$ cat config.mk
export PLATFORM = ihp-sg13g2
export DESIGN_NAME = serial_add_ctrl
export DESIGN_NICKNAME = d
export VERILOG_FILES = /design/src/rtl/serial_add_ctrl.sv
export SDC_FILE = /design/constraint.sdc
export NUM_CORES = 1
export LEC_CHECK = 0
export ABC_AREA = 0
export BUFFER_PORTS_ARGS = -buffer_cell sg13g2_buf_2
export CORE_AREA = 17 17 104 129
export CTS_CLUSTER_DIAMETER = 50
export DETAILED_ROUTE_END_ITERATION = 10
export DIE_AREA = 0 0 121 146
export PLACE_DENSITY = 0.66
export REMOVE_ABC_BUFFERS = 1
export SYNTH_ARGS = -nofsm -noshare
export SYNTH_HDL_FRONTEND = slang
export SYNTH_SLANG_ARGS = --single-unit
$ cat constraint.sdc
create_clock -name clk -period 1.7 [get_ports clk]
set_clock_uncertainty 0.15 [all_clocks]
set_input_delay 0.34 -clock clk [delete_from_list [all_inputs] [get_ports clk]]
set_output_delay 0.34 -clock clk [all_outputs]
set_load 0.1 [all_outputs]
$ cat src/rtl/serial_add_ctrl.sv
// Bit-serial adder controller: one 1-bit full-adder slice stepped over WIDTH bits, LSB first.
// Optional build macro SERIAL_ADD_SUB_EN adds a 'sub' input for two's-complement subtraction.
module serial_add_ctrl #(
  parameter int WIDTH = 8
) (
  input  logic             clk,
  input  logic             rst_n,
  input  logic             start,
`ifdef SERIAL_ADD_SUB_EN
  input  logic             sub,
`endif
  input  logic [WIDTH-1:0] a,
  input  logic [WIDTH-1:0] b,
  output logic             busy,
  output logic             done,
  output logic [WIDTH-1:0] sum,
  output logic             carry
);

  localparam int CW = (WIDTH > 1) ? $clog2(WIDTH) : 1;

  typedef enum logic [1:0] {
    S_IDLE  = 2'd0,
    S_SHIFT = 2'd1,
    S_DONE  = 2'd2
  } state_t;

  state_t           r_state;
  logic [WIDTH-1:0] r_aSr;
  logic [WIDTH-1:0] r_bSr;
  logic [WIDTH-1:0] r_res;
  logic             r_c;
  logic [CW-1:0]    r_cnt;

  logic             w_bitSum;
  logic             w_bitCarry;
  logic [WIDTH-1:0] w_resNext;
  logic [WIDTH-1:0] w_bLoad;
  logic             w_cInit;

  // The shared 1-bit adder slice; its sum bit enters the result register from the top.
  assign w_bitSum   = r_aSr[0] ^ r_bSr[0] ^ r_c;
  assign w_bitCarry = (r_aSr[0] & r_bSr[0]) | (r_aSr[0] & r_c) | (r_bSr[0] & r_c);
  assign w_resNext  = {w_bitSum, r_res[WIDTH-1:1]};

`ifdef SERIAL_ADD_SUB_EN
  // Subtraction is a + ~b + 1: invert B on load and preset the carry to 1.
  assign w_bLoad = sub ? ~b : b;
  assign w_cInit = sub;
`else
  assign w_bLoad = b;
  assign w_cInit = 1'b0;
`endif

  always_ff @(posedge clk or negedge rst_n) begin
    if (!rst_n) begin
      r_state <= S_IDLE;
      r_aSr   <= '0;
      r_bSr   <= '0;
      r_res   <= '0;
      r_c     <= 1'b0;
      r_cnt   <= '0;
      busy    <= 1'b0;
      done    <= 1'b0;
      sum     <= '0;
      carry   <= 1'b0;
    end else begin
      case (r_state)
        S_IDLE: begin
          if (start) begin
            r_aSr   <= a;
            r_bSr   <= w_bLoad;
            r_c     <= w_cInit;
            r_cnt   <= '0;
            r_res   <= '0;
            busy    <= 1'b1;
            r_state <= S_SHIFT;
          end
        end
        S_SHIFT: begin
          r_aSr <= r_aSr >> 1;
          r_bSr <= r_bSr >> 1;
          r_c   <= w_bitCarry;
          r_res <= w_resNext;
          r_cnt <= r_cnt + CW'(1);
          // sum/carry update only here, so they hold the previous result through SHIFT.
          if (r_cnt == CW'(WIDTH - 1)) begin
            sum     <= w_resNext;
            carry   <= w_bitCarry;
            busy    <= 1'b0;
            done    <= 1'b1;
            r_state <= S_DONE;
          end
        end
        S_DONE: begin
          done    <= 1'b0;
          r_state <= S_IDLE;
        end
        default: begin
          busy    <= 1'b0;
          done    <= 1'b0;
          r_state <= S_IDLE;
        end
      endcase
    end
  end

endmodule

==> out/results.txt, run 1 <==
Outcome = finished clean
Routed WL = 4810 microns
Gr usage total = 4.14%
Leak pwr = 382 nW
Mapped Avg Cell Area = 23.6 sq um
Cell Rows = 29
Commonest non-fill, non-tap cell in the layout = dfrbpq_1
Synthesized instance count = 140
Crit end category = flop
Clock transition at the registers of the reported paths = 0.04 ns
Metal3 routed WL = 2080 microns
Clk sinks = 40
Share of layout cells above drive strength 1 = 21.7%
Final Hold Viols = 0
Kind of critical path = reg2reg
Minimum clock period = 1.30 ns
Startpoint types = flop
First-pass GRT wire length = 7880 microns
DP HPWL = 3720 microns
Bufs on Longest Clock Path = 2
Number of fill cells = 591
Clock Latency Late Sink = 0.22 ns
Final ANT Viol Nets = 0
Placed cells = 175
Peak supply drop = 3.47 mV
Critical-path maximum fanout = 8
CTS Hold Bufs = 0
CTS Buf Count = 9
I/O pin cnt = 30
Cell variety after synth = 22
Vias in the first global route = 1254
CTS tree = built
CP startpoint = r_state[0]$_DFFE_PN0P_
CP arrival = 1.25 ns
Remaining DRCs = 0
DR pass1 iterations = 4
Final Max Slew Viols = 0
H-tree depth = 3
Die Area = 17700 sq um
Synth warn = 1
Slew HR = 89.3%
Nets = 205
Wire length on Metal2 = 2660 microns
Root buf cell = buf_4
Worst hold slack = 0.141 ns
Routability cong. = 0.473
R2R depth = 4
R2R Setup Slk = 0.40 ns
Final setup violation count = 0
Most frequent cells in the layout = 40 x dfrbpq_1, 38 x mux2_1, 30 x buf_2
CORE AREA = 9470 sq um
Drt wl/cell = 26.1 microns
Tcrit/Tclk final = 76.3%
Yosys reg bits = 40
Ant. Diodes = 0
Pins over their fanout limit = 0
Vias per cell = 5.92
Die extent in y = 146 microns
Worst R2R Start = r_state[0]$_DFFE_PN0P_
Remaining Overflow, GRT = 0
Initial core utilization = 34.8%
Setup_tns = 0 ns
Metal4 wire length = 58 microns
Reg-to-Reg End = sum[3]$_DFFE_PN0P_
Worst slew pin tran = 0.269 ns
I/O Buffers = 29
Post-CTS repair timing setup buffer count = 0
Area added between synthesis and finish = 10.8%
Min-Delay Path Class = reg2reg
Mapped Area = 3300 sq um
Max-Cap Viols = 0
Tap Count = 0
CTS resizes = 0
Final Core Density = 38.6%
Worst Setup EP = sum[3]$_DFFE_PN0P_
Antenna violations before repair = 0
Final Non-Filler Cells = 184
Initial drt markers = 22
Seq/Total Area, Yosys = 59.4%
PwrDens = 994 nW/um^2
RSZ-0062 raised after global routing = no
Die W = 121 microns
Via Count = 1089
Max Fclk = 0.771 GHz
Crit path required time = 1.65 ns
Pin count of the biggest net entering global routing = 9
==> state kept, by name, indices dropped and copies added (netlist names), 2 cells and up <==
| register | cells |
|---|---|
| r_aSr | 8 |
| r_bSr | 8 |
| r_cnt | 3 |
| r_res | 7 |
| r_state | 2 |
| sum | 8 |
==> Yosys cell counts <==
master | number | area (sq um)
a21o_1 | 8 | 102
a21oi_1 | 2 | 18.1
a22oi_1 | 2 | 21.7
and2_1 | 6 | 54.4
buf_2 | 1 | 9.07
buf_4 | 2 | 29.0
buf_8 | 4 | 94.3
dfrbpq_1 | 40 | 1960
inv_1 | 6 | 32.7
mux2_1 | 38 | 689
nand2_1 | 3 | 21.8
nand2b_1 | 2 | 18.1
nand2b_2 | 1 | 14.5
nand3_1 | 1 | 9.07
nor2_1 | 2 | 14.5
nor2b_1 | 2 | 18.1
nor3_1 | 1 | 9.07
nor4_1 | 1 | 10.9
o21ai_1 | 13 | 118
or2_1 | 3 | 27.2
xnor2_1 | 1 | 14.5
xor2_1 | 1 | 14.5
==> layout make-up <==
| cell class | instances | area [sq um] | share of cell area (%) |
|---|---|---|---|
| flip-flops and latches | 40 | 1960 | 53.6 |
| inverters | 6 | 32.7 | 0.893 |
| clock buffers | 9 | 131 | 3.57 |
| multi-input cells | 87 | 1180 | 32.1 |
| repair buffers | 42 | 359 | 9.82 |
==> logic make-up after synthesis <==
kind of cell / Yosys count / share of synthesized area, %
compound gates: 25 / 7.86
simple gates: 22 / 5.99
mux: 38 / 20.9
xor+xnor: 2 / 0.880
flops: 40 / 59.4
buf+inv: 13 / 5.00
==> per-layer routing <==
layer / global-route usage (%) / vias to the layer above / part of all wire [%]
Metal1: - / 608 / -
Metal2: 10.2 / 473 / 55
Metal3: 6.71 / 8 / 43
Metal4: 0 / 0 / 1.2
Metal5: 0 / - / 0
==> where the power goes <==
| group | internal, W | switching [W] |
|---|---|---|
| sequential | 0.00184 | 0.000169 |
| combinational | 0.000565 | 0.000672 |
| clock | 0.000194 | 0.000195 |
==> critical path, stage by stage, from the launching register on <==
cell	delay, ns
dfrbpq_1	0.26
nand2b_2	0.20
or2_1	0.25
buf_1	0.17
mux2_1	0.15
==> how the worst min path moves through the flow <==
stage                               startpoint                   end  slack [ns]  depth (start not counted)
after floorplan           r_res[7]$_DFFE_PN0P_  r_res[7]$_DFFE_PN0P_        0.13                          2
after global placement      sum[7]$_DFFE_PN0P_    sum[7]$_DFFE_PN0P_        0.13                          2
after detailed placement      done$_DFFE_PN0P_      done$_DFFE_PN0P_        0.13                          2
after CTS                     done$_DFFE_PN0P_      done$_DFFE_PN0P_        0.15                          2
after global routing                     rst_n  r_aSr[1]$_DFFE_PN0P_        0.17                          1
final                         done$_DFFE_PN0P_      done$_DFFE_PN0P_        0.14                          2
==> metrics by stage <==
stage                     setup slack, ns  total power (W)  cell area [sq um]
final                               0.403          0.00363               3660
after global routing                0.270          0.00384               3660
after CTS                           0.362          0.00368               3660
after detailed placement            0.275          0.00328               3530
after global placement              0.307          0.00327               3530
after floorplan                     0.388          0.00300               3170
(Power assumes the default switching activity.)
==> run 2, diff against run 1 <==
--- a/config.mk
+++ b/config.mk
@@ -11,7 +11,7 @@
 export CTS_CLUSTER_DIAMETER = 50
 export DETAILED_ROUTE_END_ITERATION = 10
 export DIE_AREA = 0 0 121 146
-export PLACE_DENSITY = 0.66
+export PLACE_DENSITY = 0.68
 export REMOVE_ABC_BUFFERS = 1
 export SYNTH_ARGS = -nofsm -noshare
 export SYNTH_HDL_FRONTEND = slang
==> constraint.sdc (replaced) <==
create_clock -name clk -period 1.04 [get_ports clk]
set_clock_uncertainty 0.15 [all_clocks]
set_input_delay 0.208 -clock clk [delete_from_list [all_inputs] [get_ports clk]]
set_output_delay 0.208 -clock clk [all_outputs]
set_load 0.1 [all_outputs]
==> run 2 against run 1 <==
First-iteration DRC count is 100% higher. Total power is 72% higher. Core utilization is 3.2 points higher. Final cell count is 11% higher. Critical path type unchanged. Highest routed layer unchanged. Largest cell class unchanged. Critical endpoint is now sum[1]$_DFFE_PN0P_. Largest power group unchanged.
==> out/results.txt, run 2 (synthesized netlist as in run 1, its figures left out) <==
Clock transition at the registers of the reported paths = 0.04 ns
Minimum clock period = 1.01 ns
Pwr Total = 0.00625 W
CP max stage cell = dfrbpq_2
Startpoint types = flop
Pin count of the biggest net entering global routing = 9
Initial core utilization = 34.8%
Most frequent cells in the layout = 38 x mux2_1, 38 x dfrbpq_1, 29 x buf_2
Area added between synthesis and finish = 19.9%
P_sw = 0.00177 W
Gr busiest metal = Metal2
R2R Setup Slk = 0.03 ns
Max Fclk = 0.995 GHz
Die extent in y = 146 microns
Worst hold slack = 0.0459 ns
Outcome = finished clean
Pins over their fanout limit = 0
CTS tree = built
Grt Metal4 use = 0%
I/O Buffers = 29
Die Area = 17700 sq um
Hold depth = 3
DR pass1 iterations = 4
Critical Path, Cell by Cell = nand2b_2, or2_1, buf_8, mux2_1
Metal2 Usage GRT = 10.0%
Vias in the first global route = 1314
Min-Delay Path Class = in2reg
Buf/Inv on CP = 1
Min-delay src = b[7]
Nets = 225
H-tree depth = 3
Switching portion of total power = 28.2%
I/O pin cnt = 30
Vias per cell = 5.62
Logic pwr share = 37.5%
Metal3 usage = 6.85%
CTS Buf Count = 9
Tcrit/Tclk final = 96.6%
Ant. Diodes = 0
Crit path required time = 1.00 ns
Final Max Slew Viols = 0
Int Power = 0.00449 W
Clock power frac = 10.3%
Setup_tns = 0 ns
Reg-to-Reg End = sum[1]$_DFFE_PN0P_
Bufs on Longest Clock Path = 2
Routability cong. = 0.470
Crit-path leading delay family = simple AND/OR/NAND/NOR gates
Tap Count = 0
Root buf cell = buf_4
CP arrival = 0.96 ns
Max-Cap Viols = 0
Sequential power share = 52.2%
Crit end category = flop
Worst slew pin tran = 0.217 ns
Cell Rows = 29
First-pass GRT wire length = 7830 microns
Biggest regs = r_aSr (8), r_bSr (8), sum (8)
Final Hold Viols = 0
Kind of critical path = reg2reg
Final setup violation count = 0
Drt wl/cell = 24.8 microns
CTS Hold Bufs = 0
Routed WL = 5050 microns
RSZ-0062 raised after global routing = yes
PwrDens = 1580 nW/um^2
Hold EP = r_bSr[7]$_DFFE_PN0P_
Clk sinks = 40
Antenna violations before repair = 0
Final ANT Viol Nets = 0
Initial drt markers = 44
Worst R2R Start = r_state[1]$_DFFE_PN0P_
Clock Latency Late Sink = 0.23 ns
Gr usage total = 4.15%
Peak supply drop = 12.7 mV
Critical-path maximum fanout = 8
CORE AREA = 9470 sq um
DP HPWL = 3860 microns
Remaining Overflow, GRT = 0
R2R depth = 4
Largest incremental delay on the critical path = 0.19 ns
Number of fill cells = 577
Share of layout cells above drive strength 1 = 27.9%
Via Count = 1147
Slew HR = 91.4%
Remaining DRCs = 0
Die W = 121 microns
Leak pwr = 369 nW
[run 2: worst max path at each step]
stage / from / end / slack (ns) / cells after the start
2_1_floorplan: r_state[1]$_DFFE_PN0P_ / sum[0]$_DFFE_PN0P_ / -0.23 / 3
3_3_place_gp: start / r_bSr[4]$_DFFE_PN0P_ / -0.07 / 5
3_5_place_dp: start / r_aSr[5]$_DFFE_PN0P_ / -0.09 / 5
4_1_cts: sum[7]$_DFFE_PN0P_ / sum[7] / 0.01 / 1
5_1_grt: r_state[1]$_DFFE_PN0P_ / sum[1]$_DFFE_PN0P_ / -0.01 / 4
6_report: r_state[1]$_DFFE_PN0P_ / sum[1]$_DFFE_PN0P_ / 0.03 / 4
[run 2: cell type report]
cell class	instances	area, sq um	share of cell area (%)
clock buffer	9	131	3.30
inverter	6	32.7	0.825
multi-input combinational	87	1200	30.2
sequential	40	1960	49.6
timing repair buffer	62	635	16.0
[run 2: through the flow]
step / std cells / utilization, % / instance area [sq um] / worst slack (ns)
2_1_floorplan: 133 / - / 3170 / -0.227
3_3_place_gp: 189 / 39.0 / 3690 / -0.0663
3_5_place_dp: 189 / 39.0 / 3690 / -0.0941
4_1_cts: 201 / 40.6 / 3850 / 0.0115
5_1_grt: 204 / 41.8 / 3960 / -0.0105
6_report: 204 / 41.8 / 3960 / 0.0349
[run 2: worst min-delay path, cell delays in order]
cell	delay, ns
buf_2	0.06
a22oi_1	0.07
o21ai_1	0.06
[run 2: timing repair]
action	CTS	global route
endpoints found under the setup margin	15	27
cloned	0	0
endpoints found under the hold margin	0	0
resized for setup	1	16
setup buffers	3	3
pin swaps	0	2
[run 2: power groups by stage]
stage | clock network, W | registers (W) | logic (W)
2_1_floorplan | 0 | 0.00381 | 0.00110
3_3_place_gp | 0 | 0.00329 | 0.00218
3_5_place_dp | 0 | 0.00330 | 0.00221
4_1_cts | 0.000659 | 0.00327 | 0.00224
5_1_grt | 0.000714 | 0.00333 | 0.00252
6_report | 0.000642 | 0.00327 | 0.00235
[run 2: metal layers]
metal | routed length [microns] | part of all wire (%) | up-vias
Metal3 | 2180 | 43 | 4
Metal2 | 2850 | 56 | 492
Metal4 | 18 | 0.36 | 0
Metal1 | - | - | 651
Metal5 | 0 | 0 | -
==> run 3, diff against run 2 <==
--- a/config.mk
+++ b/config.mk
@@ -5,13 +5,13 @@
 export SDC_FILE = /design/constraint.sdc
 export NUM_CORES = 1
 export LEC_CHECK = 0
-export ABC_AREA = 0
+export ABC_AREA = 1
 export BUFFER_PORTS_ARGS = -buffer_cell sg13g2_buf_2
-export CORE_AREA = 17 17 104 129
+export CORE_AREA = 17 17 103 127
 export CTS_CLUSTER_DIAMETER = 50
 export DETAILED_ROUTE_END_ITERATION = 10
-export DIE_AREA = 0 0 121 146
-export PLACE_DENSITY = 0.68
+export DIE_AREA = 0 0 120 144
+export PLACE_DENSITY = 0.63
 export REMOVE_ABC_BUFFERS = 1
 export SYNTH_ARGS = -nofsm -noshare
 export SYNTH_HDL_FRONTEND = slang
==> run 3 against run 2 <==
Critical endpoint is now sum[6]. Register-to-register slack gained 0.03 ns. Design area shrank 4.3%. Maximum frequency grew 1.8%. Die area shrank 2.2%. Count of clock-buffer cells in the layout is the same. Final cell count grew 18%. Critical path depth shrank 3.
==> out/results.txt, run 3 <==
Initial drt markers = 74
Clock Latency Late Sink = 0.22 ns
Cell taking the most area after synthesis = dfrbpq_1
Yosys reg bits = 40
Antenna violations before repair = 0
Synth warn = 1
Sequential power share = 54.2%
I/O Buffers = 29
Max Fclk = 1.01 GHz
Most frequent cells after synthesis = 40 x dfrbpq_1, 34 x o21ai_1, 30 x nand2_1
Pre-CTS setup slack = -0.0547 ns
Main synth FF type = dfrbpq_1
Crit path required time = 0.68 ns
Ant. Diodes = 0
Final Hold Viols = 0
DP HPWL = 3810 microns
Gr usage total = 4.14%
P_sw = 0.00200 W
First-pass GRT wire length = 8050 microns
Pin count of the biggest net entering global routing = 9
CP max stage cell = buf_2
Buf/Inv on CP = 1
Mapped Area = 3190 sq um
PwrDens = 1610 nW/um^2
CTS tree = built
Routability cong. = 0.464
Biggest regs = r_aSr (8), r_bSr (8), sum (8)
Drt wl/cell = 20.4 microns
Commonest non-fill, non-tap cell in the layout = buf_2
CTS Buf Count = 9
CTS Hold Bufs = 0
CORE AREA = 9040 sq um
Number of fill cells = 569
Tcrit/Tclk final = 94.9%
Worst slew pin tran = 0.246 ns
Area added between synthesis and finish = 18.8%
Cell Rows = 28
Cell variety after synth = 19
Synth area leaders = dfrbpq_1 61%, o21ai_1 9.7%, nand2_1 6.8%, a21oi_1 4.6%, nand2b_1 4.3%
Reg area = 1960 sq um
Final setup violation count = 0
Largest incremental delay on the critical path = 0.22 ns
Final Max Slew Viols = 0
Share of layout cells above drive strength 1 = 27.0%
Final WS setup = 0.0530 ns
Pwr Total = 0.00608 W
Most frequent cells in the layout = 40 x buf_2, 39 x dfrbpq_1, 34 x o21ai_1
CP arrival = 0.63 ns
RSZ-0062 raised after global routing = yes
Logic pwr share = 35.3%
Remaining DRCs = 0
Critical-path maximum fanout = 2
Outcome = finished clean
Minimum clock period = 0.987 ns
Remaining Overflow, GRT = 0
Max-Cap Viols = 0
Clk sinks = 40
Root buf cell = buf_4
DR pass1 iterations = 3
Nets = 262
Dominant cell by count in the synthesized netlist = dfrbpq_1
Via Count = 1320
Kind of critical path = reg2out
Tap Count = 0
Die Area = 17300 sq um
Multi-input logic area = 1030 sq um
Placed cells = 231
Switching portion of total power = 32.8%
Crit end category = primary output
Synth top area share = 61.4%
Min-Delay Path Class = in2reg
Critical Path, Cell by Cell = buf_2
Routed WL = 4920 microns
Initial core utilization = 35.3%
Die extent in y = 144 microns
H-tree depth = 3
Clock transition at the registers of the reported paths = 0.04 ns
Final Non-Filler Cells = 241
Startpoint types = flop
Vias in the first global route = 1363
Die W = 120 microns
Crit-path leading delay family = buffers and inverters
Mapped Avg Cell Area = 17.0 sq um
I/O pin cnt = 30
Peak supply drop = 10.0 mV
Leak pwr = 347 nW
Bufs on Longest Clock Path = 2
Pins over their fanout limit = 0
Final ANT Viol Nets = 0
Int Power = 0.00408 W
Synthesized instance count = 188
Seq/Total Area, Yosys = 61.4%
Clock power frac = 10.5%
Vias per cell = 5.48
Slew HR = 90.2%
run 3: worst paths after layout:
check                                       startpoint                   end  slack (ns)  cells after the start
worst max-delay path                sum[6]$_DFFE_PN0P_                sum[6]        0.05                      1
worst min-delay path                              b[7]  r_bSr[7]$_DFFE_PN0P_        0.01                      3
worst max register to register  r_state[1]$_DFFE_PN0P_  r_bSr[4]$_DFFE_PN0P_        0.06                      6
worst min register to register      sum[1]$_DFFE_PN0P_    sum[1]$_DFFE_PN0P_        0.14                      2
max in group asynchronous                        rst_n  r_aSr[4]$_DFFE_PN0P_        0.44                      3
min in group asynchronous                        rst_n    sum[1]$_DFFE_PN0P_        0.09                      1
run 3: repair_timing:
action	in CTS	in global routing
resized for setup	1	6
setup endpoints to repair	1	18
setup buffers	0	1
pin swaps	0	4
cloned	0	0
endpoints found under the hold margin	0	0
run 3: final cells by class:
type / count / area share, %
clock buffer: 9 / 3.45
timing repair buffer: 53 / 14.6
multi-input combinational: 121 / 27.3
inverter: 18 / 2.97
sequential: 40 / 51.8
run 3: cell families (layout without fill, tap and decap cells):
| group | count (synthesis) | in the layout | share of synthesized area, % |
|---|---|---|---|
| and+or+nand+nor | 68 | 68 | 17.0 |
| AOI/OAI and AO/OA | 52 | 52 | 15.0 |
| DFF | 40 | 40 | 61.4 |
| buffers and inverters | 27 | 80 | 6.20 |
| xor gates and xnor gates | 1 | 1 | 0.455 |
run 3: power by group through the flow:
stage | Combinational [W] | Sequential [W] | Clock [W]
2_1_floorplan | 0.000884 | 0.00390 | 0
3_3_place_gp | 0.00210 | 0.00331 | 0
3_5_place_dp | 0.00214 | 0.00332 | 0
4_1_cts | 0.00214 | 0.00330 | 0.000652
5_1_grt | 0.00238 | 0.00335 | 0.000708
6_report | 0.00215 | 0.00329 | 0.000639
run 3: metal layers:
metal / GRT usage, % / vias up / wire length (microns)
Metal1: - / 743 / -
Metal2: 10.9 / 575 / 2770
Metal3: 6.14 / 2 / 2140
Metal4: 0 / 0 / 4
Metal5: 0 / - / 0
run 3: stage by stage:
step                util, %  instance area [sq um]   TNS, ns  hold slack (ns)
floorplan                 -                   3100     -5.39            0.118
global placement       40.2                   3630   -0.0703            0.128
detailed placement     40.2                   3630    -0.292            0.131
CTS                    41.6                   3760         0           0.0117
global route           41.9                   3790  -0.00177          0.00550
finish                 41.9                   3790         0           0.0117
